This run uses the ASAP7 PDK with modified .lib files. The gates' delay, capacitance and power values were changed, so the results differ from those of the original ASAP7. The other PDK files (.lef, .gds, wire RC) are unchanged.

===== src/rtl/serial_frame_source_pkg.sv =====
// Shared types and helpers for serial_frame_source.
// The SER_PARITY_EN macro adds the PARITY state to ser_state_t.
package ser_pkg;

  typedef enum logic [1:0] {
    IDLE  = 2'd0,
    SHIFT = 2'd1
`ifdef SER_PARITY_EN
    ,
    PARITY = 2'd2
`endif
  } ser_state_t;

  localparam logic IDLE_LINE = 1'b1;

  // Even parity: the returned bit makes the total count of ones even.
  function automatic logic parity_even(input logic [31:0] word);
    return ^word;
  endfunction

endpackage


===== src/rtl/serial_frame_source_hold_reg.sv =====
// One-entry holding register for serial_frame_source.
// Its full flag drives load_ready; it has no configuration macros.
module ser_hold_reg
  import ser_pkg::*;
#(
  parameter int WIDTH = 8
) (
  input  logic             clock,
  input  logic             reset,
  input  logic             load_en,
  input  logic [WIDTH-1:0] load_data,
  input  logic             drain_en,
  output logic             full,
  output logic             full_next,
  output logic [WIDTH-1:0] data
);

  logic             full_q, full_d;
  logic [WIDTH-1:0] data_q, data_d;

  // A load and a drain can never coincide: loads need an empty entry, drains a full one.
  always_comb begin
    full_d = full_q;
    data_d = data_q;
    if (load_en) begin
      full_d = 1'b1;
      data_d = load_data;
    end else if (drain_en) begin
      full_d = 1'b0;
    end
  end

  always_ff @(posedge clock or negedge reset) begin
    if (!reset) begin
      full_q <= 1'b0;
      data_q <= '0;
    end else begin
      full_q <= full_d;
      data_q <= data_d;
    end
  end

  assign full      = full_q;
  assign full_next = full_d;
  assign data      = data_q;

endmodule


===== src/rtl/serial_frame_source.sv =====
// Serializes parallel words MSB-first with per-bit valid and frame strobes.
// Define SER_PARITY_EN to append an even-parity bit to every frame.
module serial_frame_source
  import ser_pkg::*;
#(
  parameter int WIDTH = 8
) (
  input  logic             clock,
  input  logic             reset,
  input  logic [WIDTH-1:0] data_in,
  input  logic             load_valid,
  output logic             load_ready,
  output logic             x_out,
  output logic             bit_valid,
  output logic             frame_start,
  output logic             frame_end,
  output logic             busy
);

  localparam int CNT_W = $clog2(WIDTH) + 1;
  localparam logic [CNT_W-1:0] LAST_BIT = CNT_W'(WIDTH - 1);

  ser_state_t       state_q, state_d;
  logic [WIDTH-1:0] shreg_q, shreg_d;
  logic [CNT_W-1:0] bit_cnt_q, bit_cnt_d;
  logic             x_out_q, x_out_d;
  logic             bit_valid_q, bit_valid_d;
  logic             frame_start_q, frame_start_d;
  logic             frame_end_q, frame_end_d;
  logic             busy_q, busy_d;
`ifdef SER_PARITY_EN
  logic             parity_q, parity_d;
`endif

  logic             hold_full, hold_full_next;
  logic [WIDTH-1:0] hold_data;
  logic             accept, hold_load, hold_drain;
  logic             start_frame, frame_done;
  logic [WIDTH-1:0] start_word;

  assign load_ready = !hold_full;
  assign accept     = load_valid && load_ready;
  // In IDLE an accepted word bypasses the holding register straight into shreg.
  assign hold_load  = accept && (state_q != IDLE);

  ser_hold_reg #(
    .WIDTH(WIDTH)
  ) u_hold (
    .clock    (clock),
    .reset    (reset),
    .load_en  (hold_load),
    .load_data(data_in),
    .drain_en (hold_drain),
    .full     (hold_full),
    .full_next(hold_full_next),
    .data     (hold_data)
  );

  always_comb begin
    state_d       = state_q;
    shreg_d       = shreg_q;
    bit_cnt_d     = bit_cnt_q;
    x_out_d       = IDLE_LINE;
    bit_valid_d   = 1'b0;
    frame_start_d = 1'b0;
    frame_end_d   = 1'b0;
    hold_drain    = 1'b0;
    start_frame   = 1'b0;
    frame_done    = 1'b0;
    start_word    = data_in;
`ifdef SER_PARITY_EN
    parity_d      = parity_q;
`endif

    unique case (state_q)
      IDLE: begin
        if (hold_full) begin
          start_frame = 1'b1;
          hold_drain  = 1'b1;
          start_word  = hold_data;
        end else if (accept) begin
          start_frame = 1'b1;
        end
      end
      SHIFT: begin
        if (bit_cnt_q != LAST_BIT) begin
          shreg_d     = {shreg_q[WIDTH-2:0], 1'b0};
          bit_cnt_d   = bit_cnt_q + CNT_W'(1);
          x_out_d     = shreg_q[WIDTH-2];
          bit_valid_d = 1'b1;
`ifdef SER_PARITY_EN
          frame_end_d = 1'b0;
`else
          frame_end_d = (bit_cnt_d == LAST_BIT);
`endif
        end else begin
`ifdef SER_PARITY_EN
          state_d     = PARITY;
          x_out_d     = parity_q;
          bit_valid_d = 1'b1;
          frame_end_d = 1'b1;
`else
          frame_done  = 1'b1;
`endif
        end
      end
`ifdef SER_PARITY_EN
      PARITY: begin
        frame_done = 1'b1;
      end
`endif
      default: begin
        state_d = IDLE;
      end
    endcase

    // The final bit has just left the line: chain a waiting word with no gap.
    if (frame_done) begin
      if (hold_full) begin
        start_frame = 1'b1;
        hold_drain  = 1'b1;
        start_word  = hold_data;
      end else begin
        state_d = IDLE;
      end
    end

    if (start_frame) begin
      state_d       = SHIFT;
      shreg_d       = start_word;
      bit_cnt_d     = '0;
      x_out_d       = start_word[WIDTH-1];
      bit_valid_d   = 1'b1;
      frame_start_d = 1'b1;
      frame_end_d   = 1'b0;
`ifdef SER_PARITY_EN
      parity_d      = parity_even(32'(start_word));
`endif
    end
  end

  assign busy_d = (state_d != IDLE) || hold_full_next;

  always_ff @(posedge clock or negedge reset) begin
    if (!reset) begin
      state_q       <= IDLE;
      shreg_q       <= '0;
      bit_cnt_q     <= '0;
      x_out_q       <= IDLE_LINE;
      bit_valid_q   <= 1'b0;
      frame_start_q <= 1'b0;
      frame_end_q   <= 1'b0;
      busy_q        <= 1'b0;
`ifdef SER_PARITY_EN
      parity_q      <= 1'b0;
`endif
    end else begin
      state_q       <= state_d;
      shreg_q       <= shreg_d;
      bit_cnt_q     <= bit_cnt_d;
      x_out_q       <= x_out_d;
      bit_valid_q   <= bit_valid_d;
      frame_start_q <= frame_start_d;
      frame_end_q   <= frame_end_d;
      busy_q        <= busy_d;
`ifdef SER_PARITY_EN
      parity_q      <= parity_d;
`endif
    end
  end

  assign x_out       = x_out_q;
  assign bit_valid   = bit_valid_q;
  assign frame_start = frame_start_q;
  assign frame_end   = frame_end_q;
  assign busy        = busy_q;

endmodule


===== config.mk =====
export PLATFORM = asap7
export DESIGN_NAME = serial_frame_source
export DESIGN_NICKNAME = d
export VERILOG_FILES = /design/src/rtl/serial_frame_source_pkg.sv /design/src/rtl/serial_frame_source_hold_reg.sv /design/src/rtl/serial_frame_source.sv
export SDC_FILE = /design/constraint.sdc
export NUM_CORES = 1
export LEC_CHECK = 0
export BC_NLDM_LIB_FILES = /design/modified/asap7sc7p5t_AO_RVT_FF_nldm_211120.lib /design/modified/asap7sc7p5t_INVBUF_RVT_FF_nldm_220122.lib /design/modified/asap7sc7p5t_OA_RVT_FF_nldm_211120.lib /design/modified/asap7sc7p5t_SIMPLE_RVT_FF_nldm_211120.lib /design/modified/asap7sc7p5t_SEQ_RVT_FF_nldm_220123.lib
export BUFFER_PORTS_ARGS = -buffer_cell BUFx2_ASAP7_75t_R
export CORE_MARGIN = 1.2
export CORE_UTILIZATION = 55
export CORNER = BC
export CTS_CLUSTER_SIZE = 25
export DETAILED_ROUTE_END_ITERATION = 10
export HOLD_SLACK_MARGIN = 12.0
export PLACE_DENSITY = 0.77
export SYNTH_ARGS = -nofsm -noshare
export SYNTH_HDL_FRONTEND = slang
export SYNTH_SLANG_ARGS = --single-unit

===== constraint.sdc =====
# times in ps, capacitances in fF
create_clock -name clock -period 320 [get_ports clock]
set_input_delay 64 -clock clock [delete_from_list [all_inputs] [get_ports clock]]
set_output_delay 64 -clock clock [all_outputs]
set_load 10 [all_outputs]

===== asap7_excerpts/config.mk =====
# Excerpt of asap7/config.mk
# A value set with ?= is a default, which the design's own settings replace.
export DONT_USE_CELLS          = *x1p*_ASAP7* *xp*_ASAP7*
export DONT_USE_CELLS          += SDF* ICG*
export IO_PLACER_H             ?= M4
export IO_PLACER_V             ?= M5
export MIN_ROUTING_LAYER       ?= M2
export MIN_CLK_ROUTING_LAYER   ?= M4
export MAX_ROUTING_LAYER       ?= M7

===== asap7_excerpts/tech.lef =====
# Excerpt of asap7/lef/asap7_tech_1x_201209.lef
LAYER M2
  TYPE ROUTING ;
  DIRECTION HORIZONTAL ;
  WIDTH 0.018 ;
  PITCH 0.045 0.036 ;
END M2
LAYER M3
  TYPE ROUTING ;
  DIRECTION VERTICAL ;
  PITCH 0.036 ;
  WIDTH 0.018 ;
END M3
LAYER M4
  TYPE ROUTING ;
  DIRECTION HORIZONTAL ;
  PITCH 0.048 ;
  WIDTH 0.024 ;
END M4
LAYER M5
  TYPE ROUTING ;
  DIRECTION VERTICAL ;
  PITCH 0.048 ;
  WIDTH 0.024 ;
END M5
LAYER M6
  TYPE ROUTING ;
  DIRECTION HORIZONTAL ;
  PITCH 0.064 ;
  WIDTH 0.032 ;
END M6
LAYER M7
  TYPE ROUTING ;
  DIRECTION VERTICAL ;
  PITCH 0.064 ;
  WIDTH 0.032 ;
  TYPE ROUTING ;
  DIRECTION VERTICAL ;
END M7
# Excerpt of asap7/lef/asap7sc7p5t_28_R_1x_220121a.lef
SITE asap7sc7p5t
  CLASS CORE ;
  SIZE 0.054 BY 0.270 ;
END asap7sc7p5t

===== asap7_excerpts/setRC.tcl =====
# Excerpt of asap7/setRC.tcl
# Resistance in kohm and capacitance in fF, per um of wire. Final timing uses extracted values instead.
set_layer_rc -layer M2 -resistance 4.62311E-02 -capacitance 1.84542E-01
set_layer_rc -layer M3 -resistance 3.63251E-02 -capacitance 1.53955E-01
set_layer_rc -layer M4 -resistance 2.03083E-02 -capacitance 1.89434E-01
set_layer_rc -layer M5 -resistance 1.93005E-02 -capacitance 1.71593E-01
set_layer_rc -layer M6 -resistance 1.18619E-02 -capacitance 1.76146E-01
set_layer_rc -layer M7 -resistance 1.25311E-02 -capacitance 1.47030E-01
set_wire_rc -signal -resistance 3.23151E-02 -capacitance 1.73323E-01
set_wire_rc -clock -resistance 5.13971E-02 -capacitance 1.44549E-01

===== asap7_excerpts/modified/cells.lib =====
/* modified .lib: these are not the original PDK's values */
/* An excerpt, not the whole library; the values are the modified ones that the flow read. It holds,
   for a selection of cell families, the type with the most total area after synthesis (run 1). Some
   cells of the worst setup path after layout (run 1) are included. Delay tables are given for some
   arcs of that path, cut to the rows and columns near its slews and loads. Further tables are
   examples, with their first few index points only. All files have the units and conditions of the
   first. Everything else is left out. */
/* /design/modified/asap7sc7p5t_AO_RVT_FF_nldm_211120.lib (modified) */
library (asap7sc7p5t_AO_RVT_FF_nldm_211120) {
  delay_model : table_lookup;
  capacitive_load_unit (1,ff);
  leakage_power_unit : "1pW";
  time_unit : "1ps";
  voltage_unit : "1V";
  input_threshold_pct_fall : 50;
  input_threshold_pct_rise : 50;
  nom_voltage : 0.77;
  output_threshold_pct_fall : 50;
  output_threshold_pct_rise : 50;
  slew_lower_threshold_pct_fall : 10;
  slew_lower_threshold_pct_rise : 10;
  slew_upper_threshold_pct_fall : 90;
  slew_upper_threshold_pct_rise : 90;
  lu_table_template (delay_template_7x7_x1) {
    variable_1 : input_net_transition;
    variable_2 : total_output_net_capacitance;
  }
  cell (AO21x1_ASAP7_75t_R) {
    area : 0.08748;
    leakage_power () {
      value : 67.2524;
    }
    pin (Y) {
      direction : output;
      function : "(A1 * A2) + (B)";
      max_capacitance : 46.08;
      timing () {
        related_pin : "A1";
        timing_sense : positive_unate;
        timing_type : combinational;
        cell_rise (delay_template_7x7_x1) {
          index_1 ("5, 10");
          index_2 ("0.72, 1.44, 2.88");
          values ( \
            "20.9194, 24.7785, 31.6909", \
            "22.4089, 26.2744, 33.1775" \
          );
        }
      }
    }
    pin (A1) {
      direction : input;
      capacitance : 0.632408;
      rise_capacitance : 0.632408;
      fall_capacitance : 0.623829;
    }
    pin (A2) {
      direction : input;
      capacitance : 0.646856;
      rise_capacitance : 0.646856;
      fall_capacitance : 0.646681;
    }
    pin (B) {
      direction : input;
      capacitance : 0.647152;
      rise_capacitance : 0.639354;
      fall_capacitance : 0.647152;
    }
  }
}
/* /design/modified/asap7sc7p5t_INVBUF_RVT_FF_nldm_220122.lib (modified) */
library (asap7sc7p5t_INVBUF_RVT_FF_nldm_211120) {
  lu_table_template (delay_template_7x7_x1) {
    variable_1 : input_net_transition;
    variable_2 : total_output_net_capacitance;
  }
  power_lut_template (power_template_7x7_x1) {
    variable_1 : input_transition_time;
    variable_2 : total_output_net_capacitance;
  }
  cell (BUFx2_ASAP7_75t_R) {
    area : 0.0729;
    pin (Y) {
      direction : output;
      function : "A";
      max_capacitance : 92.16;
      timing () {
        related_pin : "A";
        timing_sense : positive_unate;
        timing_type : combinational;
        cell_rise (delay_template_7x7_x1) {
          index_1 ("20, 40, 80");
          index_2 ("5.76, 11.52");
          values ( \
            "32.8908, 43.7513", \
            "38.207, 49.1711", \
            "45.2259, 56.1088" \
          );
        }
      }
    }
    pin (A) {
      direction : input;
      capacitance : 0.54819;
      rise_capacitance : 0.54819;
      fall_capacitance : 0.547871;
    }
  }
  cell (BUFx6f_ASAP7_75t_R) {
    area : 0.1458;
    leakage_power () {
      value : 156.558;
    }
    pin (Y) {
      direction : output;
      function : "A";
      max_capacitance : 184.32;
    }
    pin (A) {
      direction : input;
      capacitance : 1.2665;
      rise_capacitance : 1.2665;
      fall_capacitance : 1.26314;
    }
  }
  cell (INVx1_ASAP7_75t_R) {
    area : 0.04374;
    leakage_power () {
      value : 28.7023;
    }
    pin (Y) {
      direction : output;
      function : "!A";
      max_capacitance : 46.08;
      internal_power () {
        related_pin : "A";
        rise_power (power_template_7x7_x1) {
          index_1 ("5, 10");
          index_2 ("0.72, 1.44, 2.88");
          values ( \
            "0.140503, 0.144705, 0.148153", \
            "0.13528, 0.137809, 0.140369" \
          );
        }
      }
    }
    pin (A) {
      direction : input;
      capacitance : 0.813622;
      rise_capacitance : 0.813577;
      fall_capacitance : 0.813622;
    }
  }
  cell (INVx2_ASAP7_75t_R) {
    area : 0.05832;
    pin (Y) {
      direction : output;
      function : "!A";
      max_capacitance : 92.16;
      timing () {
        related_pin : "A";
        timing_sense : negative_unate;
        timing_type : combinational;
        cell_rise (delay_template_7x7_x1) {
          index_1 ("40, 80, 160");
          index_2 ("2.88, 5.76, 11.52");
          values ( \
            "13.157, 18.6209, 26.7022", \
            "17.7445, 25.0211, 35.9546", \
            "24.1116, 33.9559, 48.7382" \
          );
        }
      }
    }
    pin (A) {
      direction : input;
      capacitance : 1.57134;
      rise_capacitance : 1.57019;
      fall_capacitance : 1.57134;
    }
  }
}
/* /design/modified/asap7sc7p5t_OA_RVT_FF_nldm_211120.lib (modified) */
library (asap7sc7p5t_OA_RVT_FF_nldm_211120) {
  lu_table_template (delay_template_7x7_x1) {
    variable_1 : input_net_transition;
    variable_2 : total_output_net_capacitance;
  }
  cell (OA211x2_ASAP7_75t_R) {
    area : 0.11664;
    leakage_power () {
      value : 51.6389;
    }
    pin (Y) {
      direction : output;
      function : "(A1 * B * C) + (A2 * B * C)";
      max_capacitance : 92.16;
      timing () {
        related_pin : "A1";
        timing_sense : positive_unate;
        timing_type : combinational;
        cell_rise (delay_template_7x7_x1) {
          index_1 ("5, 10");
          index_2 ("1.44, 2.88, 5.76");
          values ( \
            "23.4244, 26.9146, 32.6792", \
            "25.1422, 28.5167, 34.3089" \
          );
        }
      }
    }
    pin (A1) {
      direction : input;
      capacitance : 0.573636;
      rise_capacitance : 0.568837;
      fall_capacitance : 0.573636;
    }
    pin (A2) {
      direction : input;
      capacitance : 0.604644;
      rise_capacitance : 0.604271;
      fall_capacitance : 0.604644;
    }
    pin (B) {
      direction : input;
      capacitance : 0.463238;
      rise_capacitance : 0.463238;
      fall_capacitance : 0.456108;
    }
    pin (C) {
      direction : input;
      capacitance : 0.474097;
      rise_capacitance : 0.474097;
      fall_capacitance : 0.465491;
    }
  }
}
/* /design/modified/asap7sc7p5t_SIMPLE_RVT_FF_nldm_211120.lib (modified) */
library (asap7sc7p5t_SIMPLE_RVT_FF_nldm_250407) {
  lu_table_template (delay_template_7x7) {
    variable_1 : input_net_transition;
    variable_2 : total_output_net_capacitance;
  }
  power_lut_template (power_template_7x7) {
    variable_1 : input_transition_time;
    variable_2 : total_output_net_capacitance;
  }
  cell (AND3x1_ASAP7_75t_R) {
    area : 0.08748;
    cell_leakage_power : 58.6789;
    leakage_power () {
      value : 58.6789;
    }
    pin (Y) {
      direction : output;
      function : "(A * B * C)";
      max_capacitance : 46.08;
      timing () {
        related_pin : "A";
        timing_sense : positive_unate;
        timing_type : combinational;
        cell_rise (delay_template_7x7) {
          index_1 ("5, 10");
          index_2 ("0.72, 1.44");
          values ( \
            "14.1103, 16.4036", \
            "15.2352, 17.5157" \
          );
        }
      }
    }
    pin (A) {
      direction : input;
      capacitance : 0.783986;
      rise_capacitance : 0.782906;
      fall_capacitance : 0.783986;
    }
    pin (B) {
      direction : input;
      capacitance : 0.734936;
      rise_capacitance : 0.734936;
      fall_capacitance : 0.721531;
    }
    pin (C) {
      direction : input;
      capacitance : 0.7745;
      rise_capacitance : 0.7745;
      fall_capacitance : 0.760174;
    }
  }
  cell (NAND2x1_ASAP7_75t_R) {
    area : 0.08748;
    cell_leakage_power : 39.4323;
    leakage_power () {
      value : 39.4323;
    }
    pin (Y) {
      direction : output;
      function : "(!A) + (!B)";
      max_capacitance : 46.08;
      timing () {
        related_pin : "A";
        timing_sense : negative_unate;
        timing_type : combinational;
        cell_rise (delay_template_7x7) {
          index_1 ("5, 10");
          index_2 ("0.72, 1.44, 2.88");
          values ( \
            "7.36719, 9.26934, 12.9668", \
            "8.92428, 10.8378, 14.5605" \
          );
        }
      }
    }
    pin (A) {
      direction : input;
      capacitance : 0.895553;
      rise_capacitance : 0.895553;
      fall_capacitance : 0.867607;
    }
    pin (B) {
      direction : input;
      capacitance : 0.896856;
      rise_capacitance : 0.89552;
      fall_capacitance : 0.896856;
    }
  }
  cell (NOR2x1_ASAP7_75t_R) {
    area : 0.08748;
    cell_leakage_power : 24.7714;
    leakage_power () {
      value : 24.7714;
    }
    pin (Y) {
      direction : output;
      function : "(!A * !B)";
      max_capacitance : 46.08;
      timing () {
        related_pin : "A";
        timing_sense : negative_unate;
        timing_type : combinational;
        cell_rise (delay_template_7x7) {
          index_1 ("5, 10");
          index_2 ("0.72, 1.44");
          values ( \
            "7.82545, 10.0042", \
            "9.23107, 11.4793" \
          );
        }
      }
      internal_power () {
        related_pin : "B";
        rise_power (power_template_7x7) {
          index_1 ("5, 10");
          index_2 ("0.72, 1.44, 2.88");
          values ( \
            "0.658538, 0.673757, 0.685997", \
            "0.641617, 0.654238, 0.670871" \
          );
        }
      }
    }
    pin (A) {
      direction : input;
      capacitance : 1.05676;
      rise_capacitance : 1.02117;
      fall_capacitance : 1.05676;
    }
    pin (B) {
      direction : input;
      capacitance : 1.07106;
      rise_capacitance : 1.07106;
      fall_capacitance : 1.06916;
    }
  }
  cell (OR3x1_ASAP7_75t_R) {
    area : 0.08748;
    cell_leakage_power : 47.3244;
    leakage_power () {
      value : 47.3244;
    }
    pin (Y) {
      direction : output;
      function : "(A) + (B) + (C)";
      max_capacitance : 46.08;
      timing () {
        related_pin : "A";
        timing_sense : positive_unate;
        timing_type : combinational;
        cell_rise (delay_template_7x7) {
          index_1 ("5, 10");
          index_2 ("0.72, 1.44, 2.88");
          values ( \
            "12.0825, 14.6, 19.3186", \
            "13.7846, 16.3052, 21.0329" \
          );
        }
      }
    }
    pin (A) {
      direction : input;
      capacitance : 0.522956;
      rise_capacitance : 0.522956;
      fall_capacitance : 0.521974;
    }
    pin (B) {
      direction : input;
      capacitance : 0.49055;
      rise_capacitance : 0.481168;
      fall_capacitance : 0.49055;
    }
    pin (C) {
      direction : input;
      capacitance : 0.517014;
      rise_capacitance : 0.50653;
      fall_capacitance : 0.517014;
    }
  }
  cell (TIEHIx1_ASAP7_75t_R) {
    area : 0.04374;
    cell_leakage_power : 0.484314;
    leakage_power () {
      value : 0.484314;
    }
    pin (H) {
      direction : output;
      function : "1";
    }
  }
}
/* /design/modified/asap7sc7p5t_SEQ_RVT_FF_nldm_220123.lib (modified) */
library (asap7sc7p5t_SEQ_RVT_FF_nldm_220123) {
  lu_table_template (delay_template_7x7) {
    variable_1 : input_net_transition;
    variable_2 : total_output_net_capacitance;
  }
  power_lut_template (passive_power_template_7x1) {
    variable_1 : input_transition_time;
  }
  cell (DFFASRHQNx1_ASAP7_75t_R) {
    area : 0.37908;
    leakage_power () {
      value : 122.029;
    }
    pin (QN) {
      direction : output;
      function : "IQN";
      max_capacitance : 46.08;
      timing () {
        related_pin : "CLK";
        timing_sense : non_unate;
        timing_type : rising_edge;
        cell_fall (delay_template_7x7) {
          index_1 ("20, 40, 80");
          index_2 ("5.76, 11.52");
          values ( \
            "72.2687, 90.7524", \
            "77.2017, 95.6967", \
            "83.7555, 102.27" \
          );
        }
      }
    }
    pin (CLK) {
      direction : input;
      capacitance : 0.493089;
      rise_capacitance : 0.493089;
      fall_capacitance : 0.492899;
      internal_power () {
        when : "(!D * !RESETN * !SETN * !QN)";
        rise_power (passive_power_template_7x1) {
          index_1 ("5, 10");
          values ( \
            "0.464955, 0.458227" \
          );
        }
      }
    }
    pin (D) {
      direction : input;
      capacitance : 0.61096;
      rise_capacitance : 0.61096;
      fall_capacitance : 0.608101;
    }
    pin (RESETN) {
      direction : input;
      capacitance : 0.786851;
      rise_capacitance : 0.786851;
      fall_capacitance : 0.784297;
    }
    pin (SETN) {
      direction : input;
      capacitance : 1.14117;
      rise_capacitance : 1.13887;
      fall_capacitance : 1.14117;
    }
    ff (IQN,IQNN) {
      clear : "!SETN";
      clocked_on : "CLK";
      next_state : "!D";
      preset : "!RESETN";
    }
  }
}

Results with the modified .lib:
## After elaboration in Yosys (flattened, before gate mapping)

Cells that the tools add are included.

| word-level totals | value |
|---|---|
| register bits | 27 |
| latch bits | 0 |
| RAM bits | 0 |
| bits in read-only memories | 0 |
| bits of input ports | 11 |
| output and inout port bits | 6 |
| logic and storage cells | 62 |
| memories kept | 0 |

| operators by class | value |
|---|---|
| add/subtract/negate cells | 1 |
| multiply operators | 0 |
| div/mod/pow operators | 0 |
| magnitude comparators | 0 |
| eq/ne operators | 3 |
| shift-type cells | 0 |
| muxes and demuxes | 37 |
| bitwise operators | 0 |
| reduce and logical (&&, ||, !) cells | 11 |

Operator list:

| kind | number |
|---|---|
| $mux W8 | 4 |
| $mux W1 | 23 |
| $mux W7 | 3 |
| $mux W4 | 3 |
| $mux W2 | 4 |
| $reduce_bool A2 Y1 | 4 |
| $add A4 B1 Y4 const B | 1 |
| $eq A4 B3 Y1 const B | 1 |
| $ne A4 B3 Y1 const B | 1 |
| $eq A2 B1 Y1 const B | 1 |
| $logic_and A1 B1 Y1 | 2 |
| $logic_not A2 Y1 | 1 |
| $reduce_and A2 Y1 | 1 |
| $reduce_or A2 Y1 | 1 |
| $logic_not A1 Y1 | 1 |
| $logic_or A1 B1 Y1 | 1 |

## Logic depth before layout (Yosys ltp)

Gate-level depths: netlist (run 1).

| depth | value |
|---|---|
| depth after elaboration | 10 |
| depth in mapped cells | 7 |
| depth with buffers taken out | 5 |

## Cells and area by module

A second synthesis (run 1) with hierarchy kept.

| second synthesis, totals | value |
|---|---|
| cells, all modules | 134 |
| area, all modules | 19.654 sq um |

Modules (own cells, without submodules):

| module | times used | cells each | area each (sq um) | seq. area each (sq um) |
|---|---|---|---|---|
| serial_frame_source | 1 | 94 | 13.574 | 6.065 |
| ser_hold_reg | 1 | 40 | 6.080 | 3.412 |

## Worst setup path before layout (run 1)

No wires, ideal clock.

| path | value |
|---|---|
| path type | register to register |
| from | register u_hold.full_q, in the netlist u_hold.full |
| to | register bit_cnt_q[2] |
| setup time | 8.9 ps |
| arrival | 260.6 ps |
| data required time | 311.1 ps |
| slack | 50.5 ps |
| cell stages (with the launch flop) | 6 |
| buffers on the path | 1 |
| clock period less this slack | 269.5 ps |
| path through | DFFASRHQNx1 INVx1 AO21x2 OR2x2 BUFx6f AO222x2 |

| on the way | value |
|---|---|
| cells in the longest elaborated chain, start to end | 9 |
| elaborated cells on any way between the ends | 11 |
| classes of those cells | mux: 6; reduce/logical: 5 |

Ends and longest elaborated chain:

| item | line | RTL |
|---|---|---|
| start, declared | serial_frame_source_hold_reg.sv:18 | `logic full_q, full_d;` |
| start signal, assigned | serial_frame_source_hold_reg.sv:38 | `full_q <= full_d;` |
| $logic_not A1 Y1 | serial_frame_source.sv:41 | `assign load_ready = !hold_full;` |
| $logic_and A1 B1 Y1 | serial_frame_source.sv:42 | `assign accept = load_valid && load_ready;` |
| $mux W1 | serial_frame_source.sv:81 | `end else if (accept) begin` |
| $mux W1 | serial_frame_source.sv:77 | `if (hold_full) begin` |
| $mux W1 | serial_frame_source.sv:75 | `unique case (state_q)` |
| $mux W1 | serial_frame_source.sv:119 | `if (hold_full) begin` |
| $mux W1 * | serial_frame_source.sv:118 | `if (frame_done) begin` |
| $reduce_bool A2 Y1 (no line) | -- |  |
| $reduce_and A2 Y1 (no line) | -- |  |
| end signal, assigned | serial_frame_source.sv:160 | `bit_cnt_q <= bit_cnt_d;` |
| end, declared | serial_frame_source.sv:25 | `logic [CNT_W-1:0] bit_cnt_q, bit_cnt_d;` |

Mark *: on every way between the ends. The rest lies on a longest branch, timed or not.
A chain may end at the register's enable or synchronous reset.

## Final worst setup path (run 1)

| path | value |
|---|---|
| from | register bit_valid_q, in the netlist bit_valid |
| to | output port bit_valid |

RTL lines:

| item | line | RTL |
|---|---|---|
| start, declared | serial_frame_source.sv:27 | `logic bit_valid_q, bit_valid_d;` |
| start signal, assigned | serial_frame_source.sv:162 | `bit_valid_q <= bit_valid_d;` |
| end, declared | serial_frame_source.sv:14 | `output logic bit_valid,` |

No word-level cell between the ends.

## Cells and area after synthesis (run 1), for the excerpt's cell types

Instances and area:

| cell type | number | area (sq um) |
|---|---|---|
| DFFASRHQNx1 | 25 | 9.477 |
| NOR2x1 | 14 | 1.225 |
| INVx1 | 19 | 0.831 |
| OA211x2 | 7 | 0.816 |
| AO21x1 | 8 | 0.700 |
| NAND2x1 | 8 | 0.700 |
| BUFx6f | 4 | 0.583 |
| AND3x1 | 6 | 0.525 |
| OR3x1 | 5 | 0.437 |
| INVx2 | 2 | 0.117 |
| BUFx2 | 1 | 0.073 |
| TIEHIx1 | 1 | 0.044 |
| other types (21) | 36 | 4.359 |
| all cells | 136 | 19.887 |

## Slew, load and delay along the final worst setup path (run 1)

Extracted parasitics: loads include the wires, and delays are computed at the effective capacitance, not at the whole load.

| launch | value |
|---|---|
| path type | register to output |
| clock arrival at the launching flip-flop | 50.8 ps |

Arc by arc:

| cell type | arc | edges | wire delay to the input (ps) | input slew (ps) | fanout | load (fF) | arc delay (ps) | arrival at the output (ps) |
|---|---|---|---|---|---|---|---|---|
| DFFASRHQNx1 | CLK -> QN | rise -> fall | 0.0 | 39.1 | 8 | 8.09 | 84.0 | 134.8 |
| INVx2 | A -> Y | fall -> rise | 0.8 | 64.3 | 8 | 6.42 | 23.4 | 159.0 |
| BUFx2 | A -> Y | rise -> rise | 0.6 | 30.2 | 1 | 10.13 | 43.3 | 203.0 |

| at the end point | value |
|---|---|
| arrival | 204.0 ps |
| data required time | 256.0 ps |
| slack | 52.0 ps |

Results with the modified .lib:
==> results.md, run 1 <==
- Run status: complete, no violations
- Non-Filler Cell Area, Final: 22.64 µm²
- Worst EP arrival: 204 ps
- Area grow syn2layout: 13.86%
- Clock-pin slew on the worst setup and hold paths: 41 ps
- Vias in the first global route: 1264
- Fin Setup TNS: 0 ps
- Dpl cell area: 22.35 µm²
- Switching pwr: 0.0002417 W
- Overall Global Routing Usage: 6.242%
- Flop pwr share: 42.6%
- RD Place Congestion: 0.5153
- RSZ-0062 raised after global routing: no
- DR WL/cell: 1.505 µm
- HP Class: primary input to asynchronous set/reset pin
- Yosys cell types: 33
- Worst skew pair latency: 51 ps
- CTS Sinks: 25
- Clk pwr share: 6.9%
- Cell taking the most area after synthesis: DFFASRHQNx1
- Final Critical Period: 268.0 ps
- Crit-path cells: INVx2, BUFx2
- Max stage delay cell, worst path: DFFASRHQNx1
- Core area: 33.68 µm²
- Synth top cells by count: DFFASRHQNx1, INVx1, NOR2x1, AO21x1, NAND2x1
- R2R Setup Slk: 73 ps
- Pin count of the biggest net entering global routing: 26
- Die Wd: 8.413 µm
- Num CTS Buffers: 3
- Lkg Pwr: 6.730 nW
- Starting Density: 59.05%
- Worst slew margin: 66.49%
- # diodes: 0
- PortBufs: 16
- Number of failing hold endpoints at the final stage: 0
- I/O pins: 17
- Final Max Tran Viols: 0
- Most common cell in the netlist: DFFASRHQNx1
- Async SR Flop Fraction: 100.0%
- Critical path required time: 256 ps
- DRT iter0 DRCs: 34
- Reg2reg path depth: 4
- CTS Buffer Depth: 2
- Die Y: 8.413 µm
- Clock Tree Root: BUFx2
- Cts hold-fix bufs: 0
- Crit path largest cell delay: 84 ps
- Die area: 70.78 µm²
- DR DRC count: 0
- Crit path capture type: output pin
- Final setup viols: 0
- Vias: 1327
- First-pass detailed-route iteration total: 2
- CP startpoint kind: flip-flop
- Num rows: 21
- Post-CTS Setup Bufs: 0
- Ys Warns: 1
- Synth top area share: 47.65%
- Critical Path Source: bit_valid$_DFF_PN0_
- Max cap viols: 0
- Combinational power share: 50.5%
- Sequential share of the synthesized area: 47.65%
- Ys flop type: DFFASRHQNx1
- HPWL after DPL: 243.6 µm
- First-pass GRT wire length: 566 µm
- Number of synthesized register bits: 25
- P_int: 0.0004661 W
- Worst Setup EP: bit_valid
- Pwr Density: 31260 nW/µm²
- Fin Clk Skew: 4.366 ps
- R2r startpoint: bit_cnt_q[0]$_DFFE_PN0P_
- ANT nets after route: 0
- Fmax: 3731 MHz
- Via density: 6.201
- Resized Gates After CTS: 0
- Worst-margin pin slew: 107.2 ps
- Synthesized area: 19.89 µm²
- Final wirelength: 322 µm
- Setup Crit Path Kind: flip-flop to output pin
- Top post-synthesis cells by area: DFFASRHQNx1, NOR2x1, INVx1
- Layout Nets: 184
- Gr ovfl total: 0
- Crit-path max FO: 8
- Reg-to-reg endpoint: shreg_q[2]$_DFFE_PN0P_
- Avg Cell Area, Syn: 0.1462 µm²
- Share of layout cells above drive strength 1: 28.49%
- CTS tree: done
- H-tree levels: 1
- Max VDD drop: 8.949 mV
- Period utilisation layout: 83.76%
- Post-synthesis cell count: 136
- Switching share of total power: 34.15%
- # fillers: 191
[layout make-up]
cell class	count	area [µm²]	area share (%)
Multi-Input combinational cell	80	8.354	36.90
Sequential cell	25	9.477	41.85
Timing Repair Buffer	17	1.254	5.538
Tap cell	42	1.225	5.409
Tie cell	25	1.094	4.829
Clock buffer	4	0.2916	1.288
Inverter	21	0.9477	4.185
[power groups by stage]
stage / Sequential, W / Combinational (W) / Clock [W]
after detailed placement: 0.000307 / 0.000356 / 0
after floorplan: 0.000307 / 0.000338 / 0
after global placement: 0.000306 / 0.000354 / 0
after CTS: 0.000302 / 0.000357 / 0.0000496
after global routing: 0.000306 / 0.000373 / 0.0000534
final: 0.000302 / 0.000358 / 0.0000487
[worst min-delay path by stage]
stage,to,cells after the start,start
floorplan,x_out$_DFF_PN1_,0,reset
global placement,u_hold.data[6]$_DFFE_PN0P_,2,u_hold.data[6]$_DFFE_PN0P_
global route,shreg_q[3]$_DFFE_PN0P_,1,reset
finish,shreg_q[3]$_DFFE_PN0P_,1,reset
detailed placement,u_hold.data[6]$_DFFE_PN0P_,2,u_hold.data[6]$_DFFE_PN0P_
CTS,shreg_q[3]$_DFFE_PN0P_,1,reset
[cell usage in the layout (no fill, tap or decap), types with 3 or more instances in the layout]
master	Yosys	routed
AND2x2	3	3
NOR2x1	14	14
OA211x2	7	7
NAND2x1	8	8
OR3x1	5	5
AO21x1	8	8
DFFASRHQNx1	25	25
INVx1	19	19
TIEHIx1	1	25
AND3x1	6	6
AO32x1	6	6
OA21x2	5	5
BUFx2	1	20
[cells by family (layout without fill, tap and decap cells)]
logic type             count (synthesis)  count (layout)  synth area share (%)
and+or+nand+nor                       45              45                 21.26
DFF                                   25              25                 47.65
AOI/OAI and AO/OA                     35              35                 20.75
buffers and inverters                 30              42                 10.12
other                                  1              25                0.2199
[through the flow]
| stage | utilization [%] | instances | setup slack (ps) | total power, W | hold WS, ps |
|---|---|---|---|---|---|
| floorplan | - | 160 | 50.50 | 0.0006453 | 33.31 |
| CTS | 67.23 | 214 | 52.02 | 0.0007089 | 23.50 |
| detailed placement | 66.36 | 210 | 78.13 | 0.0006629 | 59.12 |
| global route | 67.23 | 214 | 43.23 | 0.0007323 | 23.15 |
| global placement | 66.36 | 210 | 80.27 | 0.0006595 | 58.99 |
| finish | 67.23 | 214 | 51.98 | 0.0007078 | 21.80 |
[registers in the layout, summed over array words and instances, names as in the netlist]
register     flops
x_out            1
frame_start      1
u_hold.full      1
busy             1
bit_cnt_q        4
shreg_q          7
u_hold.data      8
frame_end        1
bit_valid        1
[worst max-delay path, delay by kind of cell, from the launching register on]
family                 cells  cell delay, ps
DFF                        1              84
buffers and inverters      2              67
[layer usage]
| metal | wire, µm | share of wire (%) | GRT usage, % |
|---|---|---|---|
| M2 | 124 | 39 | 14.33 |
| M3 | 149 | 46 | 12.07 |
| M4 | 33 | 10 | 1.729 |
| M5 | 14 | 4.3 | 2.614 |
| M6 | 0 | 0 | 0 |
| M7 | 0 | 0 | 0 |
No activity file was read; power rests on OpenSTA's default activity.
==> run 2, diff against run 1 <==
==> constraint.sdc (replaced) <==
# times in ps, capacitances in fF
create_clock -name clock -period 250 [get_ports clock]
set_input_delay 50 -clock clock [delete_from_list [all_inputs] [get_ports clock]]
set_output_delay 50 -clock clock [all_outputs]
set_load 10 [all_outputs]
Results with the modified .lib:
==> run 2 against run 1 <==
Against the previous run:
- die area is the same
- sequential power grew 26%
- hold slack lost 2.3 ps
==> results.md, run 2 (synthesized netlist as in run 1, its figures left out) <==
- Worst skew pair latency: 51 ps
- Overall Global Routing Usage: 6.228%
- DRT iter0 DRCs: 53
- Area grow syn2layout: 16.06%
- Max reg flops: 8
- Worst slew margin: 66.07%
- R2r startpoint: bit_cnt_q[2]$_DFFE_PN0P_
- Gr busiest metal: M2
- Critical Path Source: u_hold.full$_DFF_PN0_
- Place WS: 23.79 ps
- RSZ-0062 raised after global routing: no
- HP Start: data_in[5]
- Core Util, Final: 68.53%
- Clock-pin slew on the worst setup and hold paths: 41 ps
- Worst EP arrival: 191 ps
- Clock Tree Root: BUFx2
- Max VDD drop: 10.09 mV
- Crit path largest cell delay: 58 ps
- Fin Setup TNS: 0 ps
- HP Class: primary input to flip-flop
- Core area: 33.68 µm²
- Cell family with most CP delay: buffers and inverters
- Die area: 70.78 µm²
- Pin count of the biggest net entering global routing: 26
- Gr ovfl total: 0
- Pwr Density: 39870 nW/µm²
- HPWL after DPL: 252.4 µm
- Period utilisation layout: 96.25%
- Max cap viols: 0
- Critical path required time: 200 ps
- First-pass detailed-route iteration total: 3
- DR DRC count: 0
- Vias: 1352
- Setup Crit Path Kind: flip-flop to output pin
- Num CTS Buffers: 3
- Layout Nets: 189
- PortBufs: 16
- H-tree levels: 1
- Fin Clk Skew: 3.905 ps
- Crit-path max FO: 10
- Crit-path cells: BUFx3, BUFx2
- RD Place Congestion: 0.5085
- Die Wd: 8.413 µm
- Lkg Pwr: 6.989 nW
- DR WL/cell: 1.539 µm
- ANT nets after route: 0
- Worst-margin pin slew: 108.6 ps
- CTS Sinks: 25
- M3 Use GR: 11.61%
- Share of layout cells above drive strength 1: 31.07%
- Max stage delay cell, worst path: DFFASRHQNx1
- Number of failing hold endpoints at the final stage: 0
- Run status: complete, no violations
- Die Y: 8.413 µm
- CTS tree: done
- I/O pins: 17
- Num rows: 21
- Final Critical Period: 240.6 ps
- Final Max Tran Viols: 0
- # diodes: 0
- Fmax: 4156 MHz
- CTS Buffer Depth: 2
- Crit path capture type: output pin
- Grt M2 use: 14.67%
- Worst Path Buf+Inv: 2
- Worst setup margin: 9.382 ps
- Final wirelength: 337 µm
- Most frequent cells in the layout: DFFASRHQNx1, TIEHIx1, BUFx2
- Vias in the first global route: 1259
- First-pass GRT wire length: 565 µm
- Routing usage on M4: 1.908%
- Starting Density: 59.05%
- CP startpoint kind: flip-flop
- Resized Gates After CTS: 0
- Final setup viols: 0
- Via density: 6.174
==> run 2: changes by cell type in the layout (fill, tap and decap cells not counted), sizes merged <==
cell | before | now
BUF | 21 | 26
==> run 2: area by class of cell <==
| class | count | area (µm²) |
|---|---|---|
| clock buffer | 4 | 0.2916 |
| fill | 196 | 10.60 |
| inverter | 21 | 0.9623 |
| multi-input combinational | 80 | 8.354 |
| sequential | 25 | 9.477 |
| tap | 42 | 1.225 |
| tie | 25 | 1.094 |
| timing repair buffer | 22 | 1.677 |
==> run 2: timing repair <==
action	CTS	global route
endpoints found under the setup margin	1	1
setup buffers	1	1
hold buffers	1	0
endpoints found under the hold margin	17	0
==> run 2: stage by stage <==
step	cells	power, W	hold slack (ps)	instance area (µm²)
6_report	219	0.0009201	19.48	23.08
5_1_grt	219	0.0009482	17.68	23.08
4_1_cts	218	0.0009180	19.07	22.99
3_5_place_dp	212	0.0008552	58.63	22.54
3_3_place_gp	212	0.0008507	59.03	22.54
2_1_floorplan	160	0.0008298	19.31	20.98
==> run 2: final timing paths <==
path	to	slack, ps	cells after the start
setup / recovery	load_ready	9	2
hold / removal	u_hold.data[5]$_DFFE_PN0P_	19	2
setup reg to reg	shreg_q[3]$_DFFE_PN0P_	12	4
hold reg to reg	u_hold.data[6]$_DFFE_PN0P_	61	2
max in group asynchronous	x_out$_DFF_PN1_	170	2
min in group asynchronous	shreg_q[5]$_DFFE_PN0P_	27	2
==> run 2: metal layers <==
metal,up-vias,wire [µm]
M6,0,0
M3,84,157
M7,-,0
M2,736,122
M4,12,41
M1,520,-
M5,0,15
==> run 2: report_power, final <==
| group | internal [W] | switching [W] |
|---|---|---|
| logic | 0.000255 | 0.000221 |
| clock network | 0.0000195 | 0.0000431 |
| registers | 0.000330 | 0.0000510 |
